## src/rtl/pattgen16.sv

```systemverilog
// pattgen16: burst generator of 16-bit counter/LFSR/walking-one/checkerboard words over valid/ready.
// Optional y_chk/err inverter checker is enabled with `define PATTGEN_CHECK_EN.
module pattgen16 #(
    parameter logic [15:0] SEED  = 16'hACE1,
    parameter int          LEN_W = 8
) (
    input  logic             clk,
    input  logic             rst_n,
    input  logic             start,
    input  logic [1:0]       mode,
    input  logic [LEN_W-1:0] len,
    output logic [15:0]      y,
    output logic             valid,
    input  logic             ready,
    output logic             busy,
`ifdef PATTGEN_CHECK_EN
    input  logic [15:0]      y_chk,
    output logic             err,
`endif
    output logic             done
);
    typedef enum logic [1:0] {IDLE, RUN, DONE} state_t;
    localparam logic [15:0] SEED_EFF = (SEED == 16'h0) ? 16'h0001 : SEED;

    state_t           state_q, state_d;
    logic [1:0]       mode_q, mode_d;
    logic [LEN_W-1:0] rem_q, rem_d;
    logic [15:0]      y_q, y_d, first_pat, next_pat;
    logic             xfer, accept;

    assign xfer   = (state_q == RUN) && ready;
    assign accept = (state_q == IDLE) && start;
    assign first_pat = (mode == 2'd0) ? 16'h0000 :
                       (mode == 2'd1) ? SEED_EFF :
                       (mode == 2'd2) ? 16'h0001 : 16'hAAAA;
    // y itself is the LFSR state, so every mode advances from y_q
    assign next_pat  = (mode_q == 2'd0) ? y_q + 16'd1 :
                       (mode_q == 2'd1) ? ({1'b0, y_q[15:1]} ^ (y_q[0] ? 16'hB400 : 16'h0000)) :
                       (mode_q == 2'd2) ? {y_q[14:0], y_q[15]} : ~y_q;

    always_comb begin
        state_d = state_q;
        mode_d  = mode_q;
        rem_d   = rem_q;
        y_d     = y_q;
        case (state_q)
            IDLE: if (start) begin
                mode_d  = mode;
                rem_d   = len;
                state_d = (len != '0) ? RUN : DONE;
                y_d     = (len != '0) ? first_pat : y_q;
            end
            RUN: if (ready) begin
                rem_d   = rem_q - LEN_W'(1);
                state_d = (rem_q == LEN_W'(1)) ? DONE : RUN;
                y_d     = (rem_q == LEN_W'(1)) ? y_q : next_pat;
            end
            default: state_d = IDLE;
        endcase
    end

    always_ff @(posedge clk or negedge rst_n) begin
        if (!rst_n) begin
            state_q <= IDLE;
            mode_q  <= 2'd0;
            rem_q   <= '0;
            y_q     <= 16'h0000;
        end else begin
            state_q <= state_d;
            mode_q  <= mode_d;
            rem_q   <= rem_d;
            y_q     <= y_d;
        end
    end

    assign y     = y_q;
    assign valid = (state_q == RUN);
    assign busy  = (state_q != IDLE);
    assign done  = (state_q == DONE);

`ifdef PATTGEN_CHECK_EN
    logic err_q, err_d;
    assign err_d = accept ? 1'b0 : ((xfer && (y_chk != ~y_q)) ? 1'b1 : err_q);
    always_ff @(posedge clk or negedge rst_n) begin
        if (!rst_n) err_q <= 1'b0;
        else        err_q <= err_d;
    end
    assign err = err_q;
`else
    logic unused_accept;
    assign unused_accept = accept ^ xfer;
`endif
endmodule

```

## config.mk

```make
export PLATFORM = ihp-sg13g2
export DESIGN_NAME = pattgen16
export DESIGN_NICKNAME = d
export VERILOG_FILES = /design/src/rtl/pattgen16.sv
export SDC_FILE = /design/constraint.sdc
export NUM_CORES = 1
export LEC_CHECK = 0
export ABC_CLOCK_PERIOD_IN_PS = 3380
export BUFFER_PORTS_ARGS = -buffer_cell sg13g2_buf_4
export CAP_MARGIN = 20
export CORE_MARGIN = 20
export CORE_UTILIZATION = 63
export DETAILED_ROUTE_END_ITERATION = 12
export PLACE_DENSITY_LB_ADDON = 0.05
export SYNTH_ARGS = -nofsm -noshare
export SYNTH_HDL_FRONTEND = slang
export SYNTH_SLANG_ARGS = --single-unit
export TNS_END_PERCENT = 100
```

## constraint.sdc

```tcl
create_clock -name clk -period 3.38 [get_ports clk]
set_input_delay 0.676 -clock clk [delete_from_list [all_inputs] [get_ports clk]]
set_output_delay 0.676 -clock clk [all_outputs]
set_load 0.05 [all_outputs]
```

==> impl_metrics.json, run 1 <==
{
  "hold_violations": 0,
  "grt_usage_pct": 7.94,
  "final_common_cell": "o21ai_1",
  "path_class": "input pin to register",
  "dp.cells": 333,
  "fin_worst_skew_ns": 0.00597,
  "rsz0062_at_grt": "no",
  "drv_fanout": 0,
  "tap-cell-count": 0,
  "arrival_ns": 1.89,
  "drtIter0Drc": 170,
  "area_growth_pct": 12.0,
  "final_cell_mix": "o21ai_1 (50), buf_4 (37), a21oi_1 (29)",
  "ys.flop_type": "dfrbpq_1",
  "hpwl_um": 6380,
  "cts_buffers": 5,
  "worst_slew_pin_slew_ns": 0.350,
  "fin_crit_ns": 1.81,
  "cts_sinks": 28,
  "yosysUniqueCellTypes": 33,
  "vias": 2355,
  "core_area_sq_um": 5990,
  "clockRootBuffer": "buf_4",
  "clk_latency_ns": 0.20,
  "wl_per_cell_um": 24.2,
  "clk_path_buf_depth": 2,
  "diodes": 0,
  "grt_pass1_wl_um": 13000,
  "yosys_warnings": 1,
  "fin_cells": 338,
  "max_freq_mhz": 551,
  "grt_max_degree": 9,
  "cts_tree": "done",
  "multi_input_area_sq_um": 2280,
  "gp_routability_congestion": 0.501,
  "syn_nets": 309,
  "syn_avg_cell_area_sq_um": 13.5,
  "remaining_drc_errors": 0,
  "pin_count": 33,
  "syn_inst": 295,
  "die_y_um": 120,
  "synth_seq_cells": 28,
  "synth_mux_area_share_pct": 3.19,
  "cts_setup_buffers": 0,
  "avgViaCountPerCell": 6.97,
  "maxSlewHeadroom_pct": 86.0,
  "drive_gt1_share_pct": 12.7,
  "initial_utilization_pct": 66.5,
  "peakVddDrop_mv": 5.03,
  "synthSimpleGateAreaFrac_pct": 26.8,
  "finalWirelength_um": 8180,
  "io_buffers": 32,
  "antenna_found_initial": 0,
  "drtAntennaViolNets": 0,
  "p_per_area_nw_per_um2": 452,
  "fillers": 310,
  "synth_compound_area_share_pct": 25.1,
  "cts.repair.resized": 0,
  "synth_comb_area_leader": "simple AND/OR/NAND/NOR gates",
  "setup_viol": 0,
  "ys_seq_area_share_pct": 34.4,
  "final_nets": 354,
  "syn_area_sq_um": 3980,
  "critical_path.max_fanout": 8,
  "clkTransAtPathRegs_ns": 0.05,
  "rows": 20,
  "finalSetupTns_ns": 0,
  "synth_xor_area_share_pct": 2.19,
  "timing.final.max_slew_violations": 0,
  "overflow": 0,
  "cp.required_ns": 3.45,
  "die_x_um": 120,
  "p_leak_uw": 0.116,
  "hold_class": "register to register",
  "cp-end-kind": "register",
  "first_pass_iters": 5,
  "die_area_sq_um": 14300,
  "cts.htree.levels": 2,
  "status": "finished clean",
  "crit_path_start_kind": "input pin",
  "hold_buffers": 0,
  "cap_violations": 0,
  "period_share_pct": 53.7,
  "ff_latch_area_sq_um": 1370,
  "grt_pass1_vias": 2134
}
## power by group
group          internal (uW)  switching [uW]
Clock                   54.8            68.8
Combinational            422             659
Sequential               667             142
Total                   1140             871
## path summary, 6_finish.rpt
kind                       slack (ns)  startpoint  cells after the start  endpoint
setup / recovery                 1.57      len[2]                      8      y[0]
hold / removal                   0.31    rem_q[7]                      2  rem_q[7]
setup reg to reg                 1.75    rem_q[5]                      7      y[0]
hold reg to reg                  0.31    rem_q[7]                      2  rem_q[7]
max in group asynchronous        2.15       rst_n                      3      y[3]
min in group asynchronous        0.69       rst_n                      1      y[9]
## Yosys cell counts, types with 2 or more instances
master	instances	share of area (%)
o21ai_1	50	11
a21oi_1	29	6.6
dfrbpq_1	28	34
nand2_1	24	4.4
nor2_1	24	4.4
inv_1	19	2.6
a221oi_1	13	4.7
nand3_1	10	2.3
nor2b_1	10	2.3
and2_1	9	2.0
nor3_1	9	2.0
buf_1	8	1.5
mux2_1	7	3.2
nand2b_1	7	1.6
nor4_1	6	1.6
a22oi_1	5	1.4
xnor2_1	5	1.8
and3_1	4	1.3
buf_4	4	1.5
or2_1	4	0.91
nand4_1	3	0.82
a21o_1	2	0.64
and4_1	2	0.73
buf_2	2	0.46
buf_8	2	1.2
nor4_2	2	1.1
## flip-flops by register name (all words and copies together), names as in the netlist
signal / flops
mode_q: 2
rem_q: 8
state_q: 2
y: 16
## critical path, stage by stage
cell	delay [ns]
buf_4	0.06
nor4_1	0.18
nand2_1	0.13
a22oi_1	0.31
buf_1	0.25
buf_1	0.16
nand2_1	0.07
o21ai_1	0.04
## metrics by stage
step           area [sq um]  worst slack (ns)  power (uW)  hold slack, ns  utilization, %
6_report               4460              1.57        2010           0.308            74.5
5_1_grt                4460              1.46        2140           0.328            74.5
4_1_cts                4460              1.58        2010           0.309            74.5
3_5_place_dp           4390              1.38        1880           0.296            73.3
3_3_place_gp           4390              1.43        1860           0.291            73.3
2_1_floorplan          3980              1.90        1620           0.274               -
## area by class of cell
class,instances,share of cell area (%)
Timing Repair Buffer,55,14.2
Multi-Input combinational cell,231,51.2
Clock buffer,5,1.63
Sequential cell,28,30.7
Inverter,19,2.32
## per-layer routing
layer | GRT usage, % | up-vias | routed length, um
Metal1 | - | 1165 | -
Metal4 | 0.339 | 0 | 645
Metal2 | 20.9 | 1083 | 3930
Metal5 | 0 | - | 0
Metal3 | 11.8 | 107 | 3600
## logic make-up after synthesis
group | after synthesis
AND/OR/NAND/NOR | 118
XOR/XNOR | 6
multiplexers | 7
buffers and inverters | 36
AO/OA/AOI/OAI | 100
flip-flops | 28
(Power assumes the default switching activity.)
==> run 2, diff against run 1 <==
--- a/config.mk
+++ b/config.mk
@@ -5,11 +5,11 @@
 export SDC_FILE = /design/constraint.sdc
 export NUM_CORES = 1
 export LEC_CHECK = 0
-export ABC_CLOCK_PERIOD_IN_PS = 3380
+export ABC_CLOCK_PERIOD_IN_PS = 1650
 export BUFFER_PORTS_ARGS = -buffer_cell sg13g2_buf_4
 export CAP_MARGIN = 20
 export CORE_MARGIN = 20
-export CORE_UTILIZATION = 63
+export CORE_UTILIZATION = 53
 export DETAILED_ROUTE_END_ITERATION = 12
 export PLACE_DENSITY_LB_ADDON = 0.05
 export SYNTH_ARGS = -nofsm -noshare
==> constraint.sdc (replaced) <==
create_clock -name clk -period 1.65 [get_ports clk]
set_input_delay 0.33 -clock clk [delete_from_list [all_inputs] [get_ports clk]]
set_output_delay 0.33 -clock clk [all_outputs]
set_load 0.05 [all_outputs]
==> run 2 against run 1 <==
Hold slack gained 0.0016 ns. Combinational power grew 100%. Core utilization shrank 12 points. Sequential power grew 110%. Non-clock buffer count grew 2. Global-route usage shrank 0.63 points. Sequential share of layout area shrank 0.15 points. Routed wire length grew 3.1%. Critical path depth shrank 1. Critical path type is now register to register. Largest cell class unchanged. Highest routed layer unchanged.
==> impl_metrics.json, run 2 (synthesis gave the netlist of run 1 again) <==
{
  "clk_latency_ns": 0.20,
  "hold_class": "input pin to async pin",
  "fillers": 411,
  "final_cell_mix": "o21ai_1 (50), buf_4 (37), a21oi_1 (29)",
  "finalSetupTns_ns": 0,
  "drtIter0Drc": 141,
  "grt_max_degree": 9,
  "grt_usage_pct": 7.31,
  "path_class": "register to register",
  "status": "finished clean",
  "grt_pass1_vias": 2179,
  "vias": 2273,
  "internal-power_uw": 2350,
  "crit_path_start_kind": "register",
  "die_x_um": 127,
  "hold_violations": 0,
  "pin_count": 33,
  "antenna_found_initial": 0,
  "peakVddDrop_mv": 7.75,
  "p_per_area_nw_per_um2": 921,
  "finalWirelength_um": 8440,
  "netSwitchingFraction_pct": 43.1,
  "diodes": 0,
  "period_share_pct": 85.6,
  "die_area_sq_um": 16100,
  "setup_viol": 0,
  "drtAntennaViolNets": 0,
  "timing.final.max_slew_violations": 0,
  "avgViaCountPerCell": 6.69,
  "clkTransAtPathRegs_ns": 0.05,
  "ff_latch_area_sq_um": 1370,
  "grt_pass1_wl_um": 13500,
  "drive_gt1_share_pct": 13.8,
  "dp.cells": 335,
  "fin_cells": 340,
  "remaining_drc_errors": 0,
  "ff2ff_path_depth": 7,
  "io_buffers": 32,
  "core_area_sq_um": 7190,
  "cts_buffers": 5,
  "fin_ws_ns": 0.238,
  "tap-cell-count": 0,
  "worst_slew_pin_slew_ns": 0.334,
  "cp-end-kind": "register",
  "final_common_cell": "o21ai_1",
  "max_freq_mhz": 708,
  "r2r-end": "y[4]",
  "cts.htree.levels": 2,
  "fin_crit_ns": 1.41,
  "hold_buffers": 0,
  "place_ws_ns": 0.172,
  "hpwl_um": 6580,
  "drv_fanout": 0,
  "pwr-share-comb_pct": 53.5,
  "maxSlewHeadroom_pct": 86.7,
  "cp.required_ns": 1.74,
  "p_leak_uw": 0.187,
  "first_pass_iters": 4,
  "cts_sinks": 28,
  "largest_reg_flops": 16,
  "holdWs_ns": 0.310,
  "r2r_setup_slack_ns": 0.24,
  "overflow": 0,
  "clk_path_buf_depth": 2,
  "initial_utilization_pct": 55.5,
  "arrival_ns": 1.50,
  "r2r-start": "rem_q[5]",
  "cts.repair.resized": 0,
  "rows": 22,
  "wl_per_cell_um": 24.8,
  "clockRootBuffer": "buf_4",
  "cts_tree": "done",
  "final_nets": 356,
  "netSwitchingPower_uw": 1780,
  "pwr-share-seq_pct": 40.2,
  "area_growth_pct": 12.5,
  "critical_path.max_fanout": 8,
  "multi_input_area_sq_um": 2280,
  "p_clk_share_pct": 6.2,
  "cap_violations": 0,
  "gp_routability_congestion": 0.494,
  "rsz0062_at_grt": "no",
  "cts_setup_buffers": 0,
  "die_y_um": 127,
  "fin_worst_skew_ns": 0.00445
}
## run 2: power groups by stage
stage	registers [uW]	clock network [uW]	logic, uW
floorplan	1890	0	1420
global placement	1680	0	2180
detailed placement	1670	0	2190
CTS	1660	268	2210
global route	1700	287	2430
finish	1660	258	2210
## run 2: cell type report
class                   instances  share of cell area [%]
multi-input cells             231                    50.9
flip-flops and latches         28                    30.6
repair buffers                 57                    14.6
inverters                      19                    2.31
clock buffers                   5                    1.62
## run 2: worst max-delay path: stages, from the launching register on
cell and delay (ns):
dfrbpq_1 0.22, nor4_1 0.17, nand3_1 0.22, a22oi_1 0.21
buf_2 0.18, buf_2 0.14, o21ai_1 0.08, nor2b_1 0.08
## run 2: per-stage QoR
step	utilization [%]	instance area, sq um	power, uW
floorplan	-	3980	3320
detailed placement	61.4	4410	3870
global placement	61.4	4410	3860
finish	62.4	4480	4130
CTS	62.4	4480	4140
global route	62.4	4480	4410
## run 2: worst max-delay path by stage
| stage | startpoint | end | slack [ns] | cells past startpoint |
|---|---|---|---|---|
| 2_1_floorplan | y[0] | y[8] | 0.30 | 6 |
| 3_3_place_gp | len[2] | y[4] | 0.19 | 8 |
| 3_5_place_dp | len[2] | y[4] | 0.17 | 8 |
| 4_1_cts | rem_q[5] | y[4] | 0.25 | 7 |
| 5_1_grt | rem_q[5] | y[4] | 0.15 | 7 |
| 6_report | rem_q[5] | y[4] | 0.24 | 7 |
## run 2: layer usage
metal	GRT usage, %	wire (um)	vias to the layer above
Metal1	-	-	1169
Metal2	19.3	4430	1042
Metal3	11.0	3640	62
Metal4	0	368	0
Metal5	0	0	-
==> run 3, diff against run 2 <==
--- a/config.mk
+++ b/config.mk
@@ -5,11 +5,11 @@
 export SDC_FILE = /design/constraint.sdc
 export NUM_CORES = 1
 export LEC_CHECK = 0
-export ABC_CLOCK_PERIOD_IN_PS = 1650
+export ABC_CLOCK_PERIOD_IN_PS = 1300
 export BUFFER_PORTS_ARGS = -buffer_cell sg13g2_buf_4
 export CAP_MARGIN = 20
 export CORE_MARGIN = 20
-export CORE_UTILIZATION = 53
+export CORE_UTILIZATION = 40
 export DETAILED_ROUTE_END_ITERATION = 12
 export PLACE_DENSITY_LB_ADDON = 0.05
 export SYNTH_ARGS = -nofsm -noshare
==> constraint.sdc (replaced) <==
create_clock -name clk -period 1.3 [get_ports clk]
set_input_delay 0.26 -clock clk [delete_from_list [all_inputs] [get_ports clk]]
set_output_delay 0.26 -clock clk [all_outputs]
set_load 0.05 [all_outputs]
==> run 3 against run 2 <==
Hold slack got worse by 0.056 ns. Register-to-register slack got worse by 0.12 ns. Cell count increased by 8.2%. Final area increased by 5.4%. Total power increased by 32%. Sequential power increased by 23%. Routed wire length increased by 11%. Combinational power increased by 38%. Sequential share of layout area decreased by 1.5 points. Clock skew increased by 0.0023 ns. Non-clock buffer count increased by 26. Critical endpoint is now y[6]. Largest cell class unchanged.
==> impl_metrics.json, run 3 (synthesis gave the netlist of run 1 again) <==
{
  "drv_fanout": 0,
  "peakVddDrop_mv": 7.11,
  "fin_worst_skew_ns": 0.00680,
  "critical_path.max_fanout": 8,
  "area_growth_pct": 18.6,
  "hold_violations": 0,
  "largest_reg_flops": 16,
  "core_area_sq_um": 9390,
  "path_class": "register to register",
  "p_clk_share_pct": 6.6,
  "fillers": 588,
  "vias": 2396,
  "grt_pass1_wl_um": 14900,
  "pwr-share-comb_pct": 55.9,
  "fin_crit_ns": 1.19,
  "die_x_um": 140,
  "cts_tree": "done",
  "drtAntennaViolNets": 0,
  "p_per_area_nw_per_um2": 1150,
  "die_area_sq_um": 19500,
  "setup_viol": 0,
  "hold_class": "input pin to register",
  "overflow": 0,
  "power_uw": 5450,
  "arrival_ns": 1.27,
  "cp-end-kind": "register",
  "maxSlewHeadroom_pct": 88.6,
  "cts_buffers": 5,
  "final_common_cell": "o21ai_1",
  "drtIter0Drc": 131,
  "crit_path_start_kind": "register",
  "cp.required_ns": 1.38,
  "pin_count": 33,
  "max_freq_mhz": 842,
  "die_y_um": 140,
  "grt_usage_pct": 6.64,
  "finalSetupTns_ns": 0,
  "grt_max_degree": 9,
  "wl_per_cell_um": 25.5,
  "period_share_pct": 91.3,
  "final_cell_mix": "o21ai_1 (50), buf_1 (44), buf_4 (38)",
  "p_leak_uw": 0.309,
  "io_buffers": 32,
  "rows": 25,
  "avgViaCountPerCell": 6.51,
  "first_pass_iters": 4,
  "worst_slew_pin_slew_ns": 0.285,
  "cap_violations": 0,
  "dp.cells": 359,
  "ff_latch_area_sq_um": 1380,
  "cts_sinks": 28,
  "status": "finished clean",
  "cts.htree.levels": 2,
  "clk_latency_ns": 0.20,
  "clk_path_buf_depth": 2,
  "netSwitchingPower_uw": 2330,
  "pwr-share-seq_pct": 37.5,
  "grt_pass1_vias": 2344,
  "netSwitchingFraction_pct": 42.8,
  "hpwl_um": 7380,
  "antenna_found_initial": 0,
  "clockRootBuffer": "buf_4",
  "multi_input_area_sq_um": 2290,
  "timing.final.max_slew_violations": 0,
  "drive_gt1_share_pct": 14.9,
  "clkTransAtPathRegs_ns": 0.06,
  "gp_routability_congestion": 0.501,
  "remaining_drc_errors": 0,
  "tap-cell-count": 0,
  "fin_cells": 368,
  "initial_utilization_pct": 42.4,
  "finalWirelength_um": 9370,
  "diodes": 0,
  "internal-power_uw": 3120,
  "final_nets": 382
}
run 3: cell count changes in the layout (fill, tap and decap cells not counted), moves of 2 or more:
cell | before | now
buf_1 | 21 | 44
dfrbpq_2 | 0 | 2
dfrbpq_1 | 28 | 26
buf_2 | 4 | 7
run 3: final timing paths:
path,start,to,slack [ns],cells after the start
worst min register to register,state_q[1],state_q[0],0.33,1
worst max-delay path,state_q[1],y[6],0.11,6
max in group asynchronous,rst_n,y[0],0.71,2
worst min-delay path,len[5],rem_q[5],0.25,3
worst max register to register,state_q[1],y[6],0.11,6
min in group asynchronous,rst_n,rem_q[0],0.27,1
run 3: power groups by stage:
stage / Combinational, uW / Sequential (uW) / Clock [uW]
final: 3050 / 2040 / 361
after global placement: 3030 / 2060 / 0
after CTS: 3040 / 2050 / 370
after global routing: 3370 / 2090 / 401
after detailed placement: 3030 / 2060 / 0
after floorplan: 1800 / 2410 / 0
run 3: cell type report:
cell class              count  area share [%]
clock buffers               7            1.84
repair buffers             83            18.4
multi-input cells         231            48.4
inverters                  19            2.19
flip-flops and latches     28            29.1
run 3: what timing repair did:
action,CTS,global route
hold buffers,0,0
resized for setup,0,3
endpoints found under the setup margin,0,10
setup buffers,0,2
run 3: metal layers:
layer	wire length, um	vias to the layer above	share of wire (%)	global-route usage (%)
Metal1	-	1223	-	-
Metal2	4950	1098	53	17.7
Metal3	3940	73	42	9.77
Metal4	485	2	5.2	0.0716
Metal5	2	-	0.021	0
run 3: worst max-delay path, cell delays in order (launching register included):
cell and delay, ns:
dfrbpq_1 0.23, nand2b_2 0.13, buf_1 0.19, buf_1 0.21, buf_1 0.12, a21oi_1 0.09
a22oi_1 0.10
run 3: stage by stage:
stage,hold WS (ns),setup slack (ns),util (%),cell area (sq um)
2_1_floorplan,0.274,0.00361,-,3990
3_3_place_gp,0.320,0.00672,49.1,4610
3_5_place_dp,0.319,-0.0269,49.1,4610
4_1_cts,0.243,0.0456,50.0,4700
5_1_grt,0.242,-0.00547,50.3,4720
6_report,0.253,0.113,50.3,4720
